--- config.mk ---
export PLATFORM = ihp-sg13g2
export DESIGN_NAME = mac_job_sched_flat
export DESIGN_NICKNAME = d
export VERILOG_FILES = /design/src/rtl/mac_job_sched_pkg.sv /design/src/rtl/mac_job_sched_if.sv /design/src/rtl/mac_job_sched_rr_arb.sv /design/src/rtl/mac_job_sched.sv /design/src/flat_wrapper.sv
export SDC_FILE = /design/constraint.sdc
export NUM_CORES = 1
export LEC_CHECK = 0
export BUFFER_PORTS_ARGS = -buffer_cell sg13g2_buf_2
export CAP_MARGIN = 25
export CELL_PAD_IN_SITES_DETAIL_PLACEMENT = 0
export CELL_PAD_IN_SITES_GLOBAL_PLACEMENT = 1
export CORE_MARGIN = 20
export CORE_UTILIZATION = 25
export CTS_BUF_LIST = sg13g2_buf_16
export DETAILED_ROUTE_END_ITERATION = 10
export GPL_TIMING_DRIVEN = 0
export HOLD_SLACK_MARGIN = 0.15
export PLACE_DENSITY = 0.58
export SLEW_MARGIN = 20
export SYNTH_ARGS = -nofsm -noshare
export SYNTH_HDL_FRONTEND = slang
export SYNTH_SLANG_ARGS = --single-unit
--- constraint.sdc ---
create_clock -name clk -period 5.88 [get_ports clk]
set_input_delay 1.176 -clock clk [delete_from_list [all_inputs] [get_ports clk]]
set_output_delay 1.176 -clock clk [all_outputs]
set_load 0.01 [all_outputs]
--- src/rtl/mac_job_sched_pkg.sv ---
// Shared types and defaults for the MAC job scheduler and the MAC it feeds.
package mac_job_sched_pkg;

    localparam int NREQ_DEF    = 4;
    localparam int DW_DEF      = 16;
    localparam int LENW_DEF    = 8;
    localparam int MAC_LAT_DEF = 3;

    typedef enum logic [1:0] {
        IDLE  = 2'd0,
        RUN   = 2'd1,
        DRAIN = 2'd2
    } state_t;

    // Requester id width; never narrower than one bit.
    function automatic int id_width(input int n);
        return (n <= 2) ? 1 : $clog2(n);
    endfunction

endpackage

--- src/rtl/mac_job_sched_if.sv ---
// Requester-side bus of the MAC job scheduler: job requests, operand stream, results.
interface mac_job_sched_if
    import mac_job_sched_pkg::*;
#(
    parameter int NREQ = NREQ_DEF,
    parameter int DW   = DW_DEF,
    parameter int LENW = LENW_DEF
) ();
    localparam int IDW = id_width(NREQ);

    logic [NREQ-1:0]      req_valid;
    logic [NREQ*LENW-1:0] req_len;
    logic [NREQ-1:0]      req_ready;
    logic [NREQ-1:0]      in_valid;
    logic [NREQ*DW-1:0]   in_a;
    logic [NREQ*DW-1:0]   in_b;
    logic [NREQ-1:0]      in_ready;
    logic                 res_valid;
    logic [IDW-1:0]       res_id;
    logic [DW-1:0]        res_data;
    logic                 busy;

    // Requester engines side
    modport master (
        output req_valid, req_len, in_valid, in_a, in_b,
        input  req_ready, in_ready, res_valid, res_id, res_data, busy
    );

    // Scheduler side
    modport slave (
        input  req_valid, req_len, in_valid, in_a, in_b,
        output req_ready, in_ready, res_valid, res_id, res_data, busy
    );
endinterface

--- src/rtl/mac_job_sched_rr_arb.sv ---
// Circular-priority picker: first set request strictly after ptr, wrapping around.
module mac_rr_arb
    import mac_job_sched_pkg::*;
#(
    parameter int NREQ = NREQ_DEF
) (
    input  logic [NREQ-1:0]           req,
    input  logic [id_width(NREQ)-1:0] ptr,
    output logic [NREQ-1:0]           gnt,
    output logic [id_width(NREQ)-1:0] idx,
    output logic                      any
);
    localparam int IDW = id_width(NREQ);

    // Scan ptr+1 .. ptr+NREQ (mod NREQ); the last slot is ptr itself.
    always_comb begin
        int j;
        j   = 0;
        gnt = '0;
        idx = '0;
        any = 1'b0;
        for (int k = 1; k <= NREQ; k++) begin
            j = int'(ptr) + k;
            if (j >= NREQ) j = j - NREQ;
            if (!any && req[j]) begin
                gnt[j] = 1'b1;
                idx    = IDW'(j);
                any    = 1'b1;
            end
        end
    end
endmodule

--- src/rtl/mac_job_sched.sv ---
// Time-shares one pipelined MAC between NREQ requesters. A job is a stream of
// operand pairs; the MAC is never cleared, so each job's sum is the difference
// between the accumulator after the job drains and its value before it.
// Build option: MAC_SCHED_PRIO0_EN gives requester 0 absolute priority.
module mac_job_sched
    import mac_job_sched_pkg::*;
#(
    parameter int NREQ    = NREQ_DEF,
    parameter int DW      = DW_DEF,
    parameter int LENW    = LENW_DEF,
    parameter int MAC_LAT = MAC_LAT_DEF
) (
    input  logic          clk,
    input  logic          rst,
    mac_job_sched_if.slave bus,
    output logic [DW-1:0] mac_a,
    output logic [DW-1:0] mac_b,
    input  logic [DW-1:0] mac_acc
);
    localparam int IDW = id_width(NREQ);
    localparam int DCW = $clog2(MAC_LAT + 2);

    state_t          state, state_nxt;
    logic [IDW-1:0]  rr_ptr, id;
    logic [LENW-1:0] len, cnt;
    logic [DCW-1:0]  dcnt;
    logic [DW-1:0]   base;

    logic [NREQ-1:0] rr_gnt, win_gnt;
    logic [IDW-1:0]  rr_idx, win_idx;
    logic            rr_any, win_any, ptr_upd;
    logic [LENW-1:0] win_len;
    logic            sel_valid, accept, hs, drain_end;
    logic [DW-1:0]   sel_a, sel_b;

    mac_rr_arb #(.NREQ(NREQ)) u_arb (
        .req (bus.req_valid),
        .ptr (rr_ptr),
        .gnt (rr_gnt),
        .idx (rr_idx),
        .any (rr_any)
    );

`ifdef MAC_SCHED_PRIO0_EN
    // Requester 0 preempts the rotation and does not move the pointer.
    always_comb begin
        if (bus.req_valid[0]) begin
            win_gnt = NREQ'(1);
            win_idx = '0;
            win_any = 1'b1;
            ptr_upd = 1'b0;
        end else begin
            win_gnt = rr_gnt;
            win_idx = rr_idx;
            win_any = rr_any;
            ptr_upd = 1'b1;
        end
    end
`else
    assign win_gnt = rr_gnt;
    assign win_idx = rr_idx;
    assign win_any = rr_any;
    assign ptr_upd = 1'b1;
`endif

    // Length offered by the would-be winner, sampled only on accept.
    always_comb begin
        win_len = '0;
        for (int i = 0; i < NREQ; i++)
            if (win_idx == IDW'(i)) win_len = bus.req_len[i*LENW +: LENW];
    end

    // Operand lane of the active requester.
    always_comb begin
        sel_valid = 1'b0;
        sel_a     = '0;
        sel_b     = '0;
        for (int i = 0; i < NREQ; i++)
            if (id == IDW'(i)) begin
                sel_valid = bus.in_valid[i];
                sel_a     = bus.in_a[i*DW +: DW];
                sel_b     = bus.in_b[i*DW +: DW];
            end
    end

    assign drain_end = (state == DRAIN) && (dcnt == DCW'(MAC_LAT));

    // Next state and handshake strobes.
    always_comb begin
        state_nxt     = state;
        bus.req_ready = '0;
        bus.in_ready  = '0;
        accept        = 1'b0;
        hs            = 1'b0;
        unique case (state)
            IDLE: if (win_any) begin
                accept        = 1'b1;
                bus.req_ready = win_gnt;
                state_nxt     = (win_len == '0) ? DRAIN : RUN;
            end
            RUN: begin
                bus.in_ready[id] = 1'b1;
                hs               = sel_valid;
                if (hs && cnt == len - LENW'(1)) state_nxt = DRAIN;
            end
            DRAIN: if (drain_end) state_nxt = IDLE;
            default: state_nxt = IDLE;
        endcase
    end

    // State register.
    always_ff @(posedge clk or posedge rst)
        if (rst) state <= IDLE;
        else     state <= state_nxt;

    // Job bookkeeping, MAC operand feed and result capture.
    always_ff @(posedge clk or posedge rst) begin
        if (rst) begin
            rr_ptr        <= IDW'(NREQ - 1);
            id            <= '0;
            len           <= '0;
            cnt           <= '0;
            dcnt          <= '0;
            base          <= '0;
            mac_a         <= '0;
            mac_b         <= '0;
            bus.res_valid <= 1'b0;
            bus.res_id    <= '0;
            bus.res_data  <= '0;
        end else begin
            // Zero pairs keep the accumulator still while stalled or idle.
            mac_a         <= hs ? sel_a : '0;
            mac_b         <= hs ? sel_b : '0;
            bus.res_valid <= 1'b0;
            dcnt          <= (state == DRAIN) ? dcnt + DCW'(1) : '0;
            if (accept) begin
                len <= win_len;
                id  <= win_idx;
                cnt <= '0;
                if (ptr_upd) rr_ptr <= win_idx;
            end
            if (hs) cnt <= cnt + LENW'(1);
            if (drain_end) begin
                bus.res_data  <= mac_acc - base;
                bus.res_id    <= id;
                bus.res_valid <= 1'b1;
                base          <= mac_acc;
            end
        end
    end

    assign bus.busy = (state != IDLE);
endmodule

--- src/flat_wrapper.sv ---
// flat-port wrapper written by rule: the top's interface ports become plain ports
module mac_job_sched_flat import mac_job_sched_pkg::*;
#(
    parameter int NREQ    = NREQ_DEF,
    parameter int DW      = DW_DEF,
    parameter int LENW    = LENW_DEF,
    parameter int MAC_LAT = MAC_LAT_DEF
)
  (clk, rst, mac_a, mac_b, mac_acc, bus_req_valid, bus_req_len, bus_in_valid, bus_in_a, bus_in_b, bus_req_ready, bus_in_ready, bus_res_valid, bus_res_id, bus_res_data, bus_busy);
  mac_job_sched_if #(.NREQ(NREQ), .DW(DW), .LENW(LENW)) bus_i ();
  input  logic clk;
  input  logic rst;
  output logic [DW-1:0] mac_a;
  output logic [DW-1:0] mac_b;
  input  logic [DW-1:0] mac_acc;
  input wire logic [$bits(bus_i.req_valid)-1:0] bus_req_valid;
  input wire logic [$bits(bus_i.req_len)-1:0] bus_req_len;
  input wire logic [$bits(bus_i.in_valid)-1:0] bus_in_valid;
  input wire logic [$bits(bus_i.in_a)-1:0] bus_in_a;
  input wire logic [$bits(bus_i.in_b)-1:0] bus_in_b;
  output wire logic [$bits(bus_i.req_ready)-1:0] bus_req_ready;
  output wire logic [$bits(bus_i.in_ready)-1:0] bus_in_ready;
  output wire logic [$bits(bus_i.res_valid)-1:0] bus_res_valid;
  output wire logic [$bits(bus_i.res_id)-1:0] bus_res_id;
  output wire logic [$bits(bus_i.res_data)-1:0] bus_res_data;
  output wire logic [$bits(bus_i.busy)-1:0] bus_busy;
  assign bus_i.req_valid = bus_req_valid;
  assign bus_i.req_len = bus_req_len;
  assign bus_i.in_valid = bus_in_valid;
  assign bus_i.in_a = bus_in_a;
  assign bus_i.in_b = bus_in_b;
  assign bus_req_ready = bus_i.req_ready;
  assign bus_in_ready = bus_i.in_ready;
  assign bus_res_valid = bus_i.res_valid;
  assign bus_res_id = bus_i.res_id;
  assign bus_res_data = bus_i.res_data;
  assign bus_busy = bus_i.busy;
  mac_job_sched #(.NREQ(NREQ), .DW(DW), .LENW(LENW), .MAC_LAT(MAC_LAT)) u_core (.clk(clk), .rst(rst), .bus(bus_i), .mac_a(mac_a), .mac_b(mac_b), .mac_acc(mac_acc));
endmodule
# --- Word level (Yosys, flattened, before mapping) ---
# Index checks and enable logic that the tools add are counted.
word_totals:
  memories: 0
  latchBits: 0
  in_bits: 186
  ramBits: 0
  rom_bits: 0
  output_inout_bits: 60
  regBits: 92
op_classes:
  bitwise_logic: 3
  mux: 71
  shift: 0
  magnitude_cmp: 14
  n_reduce_logical: 20
  n_mul: 0
  n_eq_ne: 13
  div: 0
  n_addsub: 12
op_table:
  columns: ["op", "n"]
  rows:
  - ["$mux W16", 10]
  - ["$ge A32 B1 Y1 const B", 4]
  - ["$lt A32 B4 Y1 const B", 4]
  - ["$mux W32", 4]
  - ["$mux W8", 6]
  - ["$ge A32 B4 Y1 const B", 1]
  - ["$sub A32 B4 Y32 const B", 1]
  - ["$mux W4", 7]
  - ["$mux W1", 25]
  - ["$mux W2", 8]
  - ["$sub A16 B16 Y16", 1]
  - ["$or A4 B4 Y4", 3]
  - ["$demux W1 S2", 5]
  - ["$eq A2 B2 Y1 const B", 5]
  - ["$logic_and A1 B1 Y1", 10]
  - ["$add A8 B1 Y8 const B", 1]
  - ["$bmux W1 S2", 4]
  - ["$eq A8 B8 Y1", 1]
  - ["$logic_not A8 Y1", 1]
  - ["$sub A3 B3 Y4 const B", 2]
  - ["$sub A8 B1 Y8 const B", 1]
  - ["$add A2 B2 Y3 const B", 2]
  - ["$eq A2 B1 Y1 const B", 3]
  - ["$ge A3 B3 Y1 const B", 2]
  - ["15 further kinds", 22]

# --- Longest topological paths before layout ---
depth:
  ltp_word: 25
  ltp_mapped: 11

# --- By module ---
# Synthesis repeated with hierarchy kept, for this count alone.
hier_totals:
  cells_unflattened: 549
  area_unflattened_um2: 10124.1
by_module_without_submodules:
  columns: ["mod", "seq_area_each_um2", "n_inst", "area_each_um2", "cells_per_inst"]
  rows:
  - ["mac_job_sched", 4507.0, 1, 9764.9, 515]
  - ["mac_rr_arb", 0.0, 1, 359.2, 34]

# --- Least setup slack after synthesis ---
# No wires, ideal clock.
synth_path:
  path_kind: "input -> output"
  startpoint: "input bus_req_valid[0]"
  endpoint: "output bus_req_ready[2]"
  slack_ns: 2.921
  n_path_buf: 0
  cell_stages: 6
  arrival_time_ns: 1.783
  cell_sequence: "nand2b_1 -> a21oi_1 -> nor2_1 -> nor2b_1 -> nand2_1 -> nor2_1"
synth_via:
  elab_chain_len: 15
  word_cells_on_any_way: 31
synth_rtl:
  columns: ["element", "line_no", "source"]
  rows:
  - ["start, declared", "flat_wrapper.sv:16", "input wire logic [$bits(bus_i.req_valid)-1:0] bus_req_valid;"]
  - ["$bmux W1 S2", "mac_job_sched_rr_arb.sv:25", "if (!any && req[j]) begin"]
  - ["$mux W1 (implied by the code) (2 in a row)", "mac_job_sched_rr_arb.sv:25", null]
  - ["$mux W1", "mac_job_sched_rr_arb.sv:25", null]
  - ["$logic_not A1 Y1", "mac_job_sched_rr_arb.sv:25", null]
  - ["$logic_and A1 B1 Y1", "mac_job_sched_rr_arb.sv:25", null]
  - ["$mux W1", "mac_job_sched_rr_arb.sv:25", null]
  - ["$logic_not A1 Y1", "mac_job_sched_rr_arb.sv:25", null]
  - ["$logic_and A1 B1 Y1", "mac_job_sched_rr_arb.sv:25", null]
  - ["$mux W1", "mac_job_sched_rr_arb.sv:25", null]
  - ["$logic_not A1 Y1", "mac_job_sched_rr_arb.sv:25", null]
  - ["$logic_and A1 B1 Y1", "mac_job_sched_rr_arb.sv:25", null]
  - ["$mux W4 or $mux W1 (tied branches)", "mac_job_sched_rr_arb.sv:25", null]
  - ["$mux W4 (*)", "mac_job_sched.sv:96", "IDLE: if (win_any) begin"]
  - ["$mux W4 (*)", "mac_job_sched.sv:95", "unique case (state)"]
  - ["end, declared", "flat_wrapper.sv:21", "output wire logic [$bits(bus_i.req_ready)-1:0] bus_req_ready;"]
# Mark *: on every way between the ends. The rest lies on a longest branch, timed or not. The select of a mux whose other input is x is not followed.

# --- Final worst setup path ---
layout_path:
  startpoint: "input bus_req_valid[0]"
  endpoint: "output bus_req_ready[3]"
# Same word-level chain as after synthesis.

==> results_dict.tcl <==
set metrics [dict create \
    status "complete, but fails checks" \
    violations "max-fanout violations" \
    drt_wl_total_um 28700 \
    fmax_ghz 0.308 \
    gp_congestion 0.648 \
    peakVddDrop_mv 2.74 \
    path_max_fanout 4 \
    multi_input_area_sq_mm 0.00494 \
    grt_pass1_wl_um 41500 \
    diodes 0 \
    antenna_found_initial 0 \
    start_util 0.258 \
    synth_area_leaders "dfrbpq_1 46%, mux4_1 16%, o21ai_1 4.7%, mux2_1 4.4%, xnor2_1 3.8%" \
    setup_viol 0 \
    finalHoldViolCount 0 \
    worstMarginPinSlew_ns 0.397 \
    firstDrtPassIters 4 \
    ioPinCount 246 \
    ys_seq_elements 92 \
    highest_layer "Metal5" \
    placed_cell_area_sq_mm 0.0123 \
    nNetsFinal 991 \
    register_area_sq_mm 0.00451 \
    synth_top_area_frac 0.459 \
    start_kind "input pin" \
    syn2layout_area_growth_pct 33.2 \
    first_global_vias 5301 \
    drv_fanout 1 \
    cts_buffers 17 \
    grt_start_max_net_pins 17 \
    clockRootBuffer "buf_16" \
    grt.overflow.total 0 \
    num_vias 4640 \
    critPathArrivalTime_ns 2.07 \
    wl_metal2_um 12800 \
    drv_cap 0 \
    synth.distinct_cells 37 \
    num_tap_cells 0 \
    cts_resized 0 \
    cts_hold_buf 0 \
    crit_type "input pin to output port" \
    drive_gt1_frac 0.346 \
    clk_pin_slew_ns 0.03 \
    fin_tns_setup_ns 0 \
    power_density_mw_per_mm2 124 \
    die_w_um 238 \
    core_sq_mm 0.0381 \
    synth_nets 693 \
    wl_metal4_um 160 \
    fill_cells 2491 \
    yosys_most_used_dff "dfrbpq_1" \
    drv_slew 0 \
    syn_avg_cell_area_sq_um 19.4 \
    min_path_type "flip-flop to flip-flop" \
    finalCritPeriodShare 0.552 \
    clock_sinks 92 \
    place_hpwl_um 24400 \
    synth_area_leader_cell "dfrbpq_1" \
    clk_latency_ns 0.22 \
    htree_num_levels 4 \
    drcViolationCount 0 \
    die_area_sq_mm 0.0567 \
    cts_buffer_depth 2 \
    finClkSkew_ns 0.00349 \
    cts_setup_buffers 0 \
    syn_inst 507 \
    min_period_ns 3.24 \
    cts_tree "done" \
    yosysWarnings 1 \
    synth_area_sq_mm 0.00982 \
    endpoint_kind "output port" \
    io_buffers 243 \
    synth.yosys.seq_area_share 0.459 \
    drtIter0Drc 159 \
    via_per_inst 5.75 \
    core.rowCount 51 \
    wl_metal3_um 15700 \
    slew_headroom 0.842 \
    dieHeight_um 238 \
    drtAntennaViolNets 0 \
    worstPathRequired_ns 4.70 \
    wire_per_inst_um 35.5 \
    power.leakage_nw 1640 \
    rsz0062_at_grt "false" \
    final_area_sq_mm 0.0131 \
    grt.total_usage 0.0674 \
]
[layout make-up]
cell class | count | area share
clock inverters | 4 | 0.00167
repair buffers | 279 | 0.189
flip-flops and latches | 92 | 0.345
multi-input cells | 365 | 0.378
clock buffers | 17 | 0.0590
plain buffers | 32 | 0.0210
inverters | 18 | 0.00763
[worst max-delay path, stage by stage]
cell and delay [ns]:
buf_2 0.07, nand2b_1 0.07, a21oi_1 0.07, nor2_1 0.10, nor2b_1 0.22, nand2_1 0.17
nor2_1 0.09, buf_2 0.10
[registers in the layout, summed over array words and instances (netlist names)]
name	count
u_core.cnt	8
u_core.rr_ptr	2
u_core.mac_b	16
u_core.state	2
u_core.mac_a	16
u_core.id	2
u_core.bus.res_valid	1
u_core.dcnt	3
u_core.len	8
u_core.bus.res_data	16
u_core.bus.res_id	2
u_core.base	16
[cells in the final DEF (no fill, tap or decap), types with 3 or more instances in the layout]
master and instances:
a21o_1 4, buf_4 3, nor3_1 5, nand4_1 3, a21oi_2 3, mux4_1 41
o21ai_1 51, buf_2 245, buf_1 62, xor2_1 6, nor2b_1 18, inv_1 21
nand2_1 41, nand3_1 12, nand2b_1 17, nor4_1 3, nor2_1 27, buf_16 17
mux2_1 24, a22oi_1 3, xnor2_1 26, or2_1 5, and2_1 35, dfrbpq_1 92
nand3b_1 6, a21oi_1 19
[where the power goes]
part           internal (mW)  switching (mW)
clock network          0.419           0.199
registers              0.848         0.00555
logic                 0.0813          0.0679
[routing by layer]
metal,vias to the layer above,track usage
Metal3,26,0.131
Metal1,2508,-
Metal2,2104,0.138
Metal4,2,0
Metal5,-,0
[cells in the mapped netlist (2+ instances only)]
cell type	n
a21o_1	4
nor4_1	3
nor2b_2	2
a21oi_2	3
dfrbpq_1	92
inv_1	17
buf_4	3
buf_2	2
buf_1	26
nand4_1	3
or4_1	2
o21ai_1	51
xor2_1	6
nor4_2	2
nand2b_1	17
nor3_2	2
nor3_1	5
a221oi_1	2
nor2_1	27
mux4_1	41
nand2_1	41
a21oi_1	19
and3_1	2
nand3b_1	6
xnor2_1	26
a22oi_1	3
or2_1	5
mux2_1	24
and2_1	35
nor2b_1	18
nand3_1	12
[kinds of logic after synthesis]
logic type      synth area share
buf+inv                   0.0381
xor+xnor                  0.0473
flops                      0.459
compound gates            0.0806
simple gates               0.169
mux                        0.206
[metrics by stage]
step                 util  hold slack, ns  std cells  total power, mW  setup slack, ns
CTS                 0.343           0.282        807             1.64             2.60
global route        0.343           0.294        807             1.68             2.50
finish              0.343           0.277        807             1.62             2.64
floorplan               -           0.255        507            0.937             2.91
detailed placement  0.322           0.276        786             1.01             2.60
global placement    0.315           0.269        750             1.01             2.06
[worst paths after layout]
check / start / end / slack (ns) / cells after the start
max: bus_req_valid[0] / bus_req_ready[3] / 2.64 / 8
min: u_core.bus.res_data[10] / u_core.bus.res_data[10] / 0.28 / 2
max reg2reg: u_core.id[0] / u_core.mac_b[4] / 3.95 / 9
min reg2reg: u_core.bus.res_data[10] / u_core.bus.res_data[10] / 0.28 / 2
max in group asynchronous: rst / u_core.cnt[2] / 3.80 / 6
min in group asynchronous: rst / u_core.bus.res_data[14] / 1.40 / 3
Power figures use the tool's default switching activity.
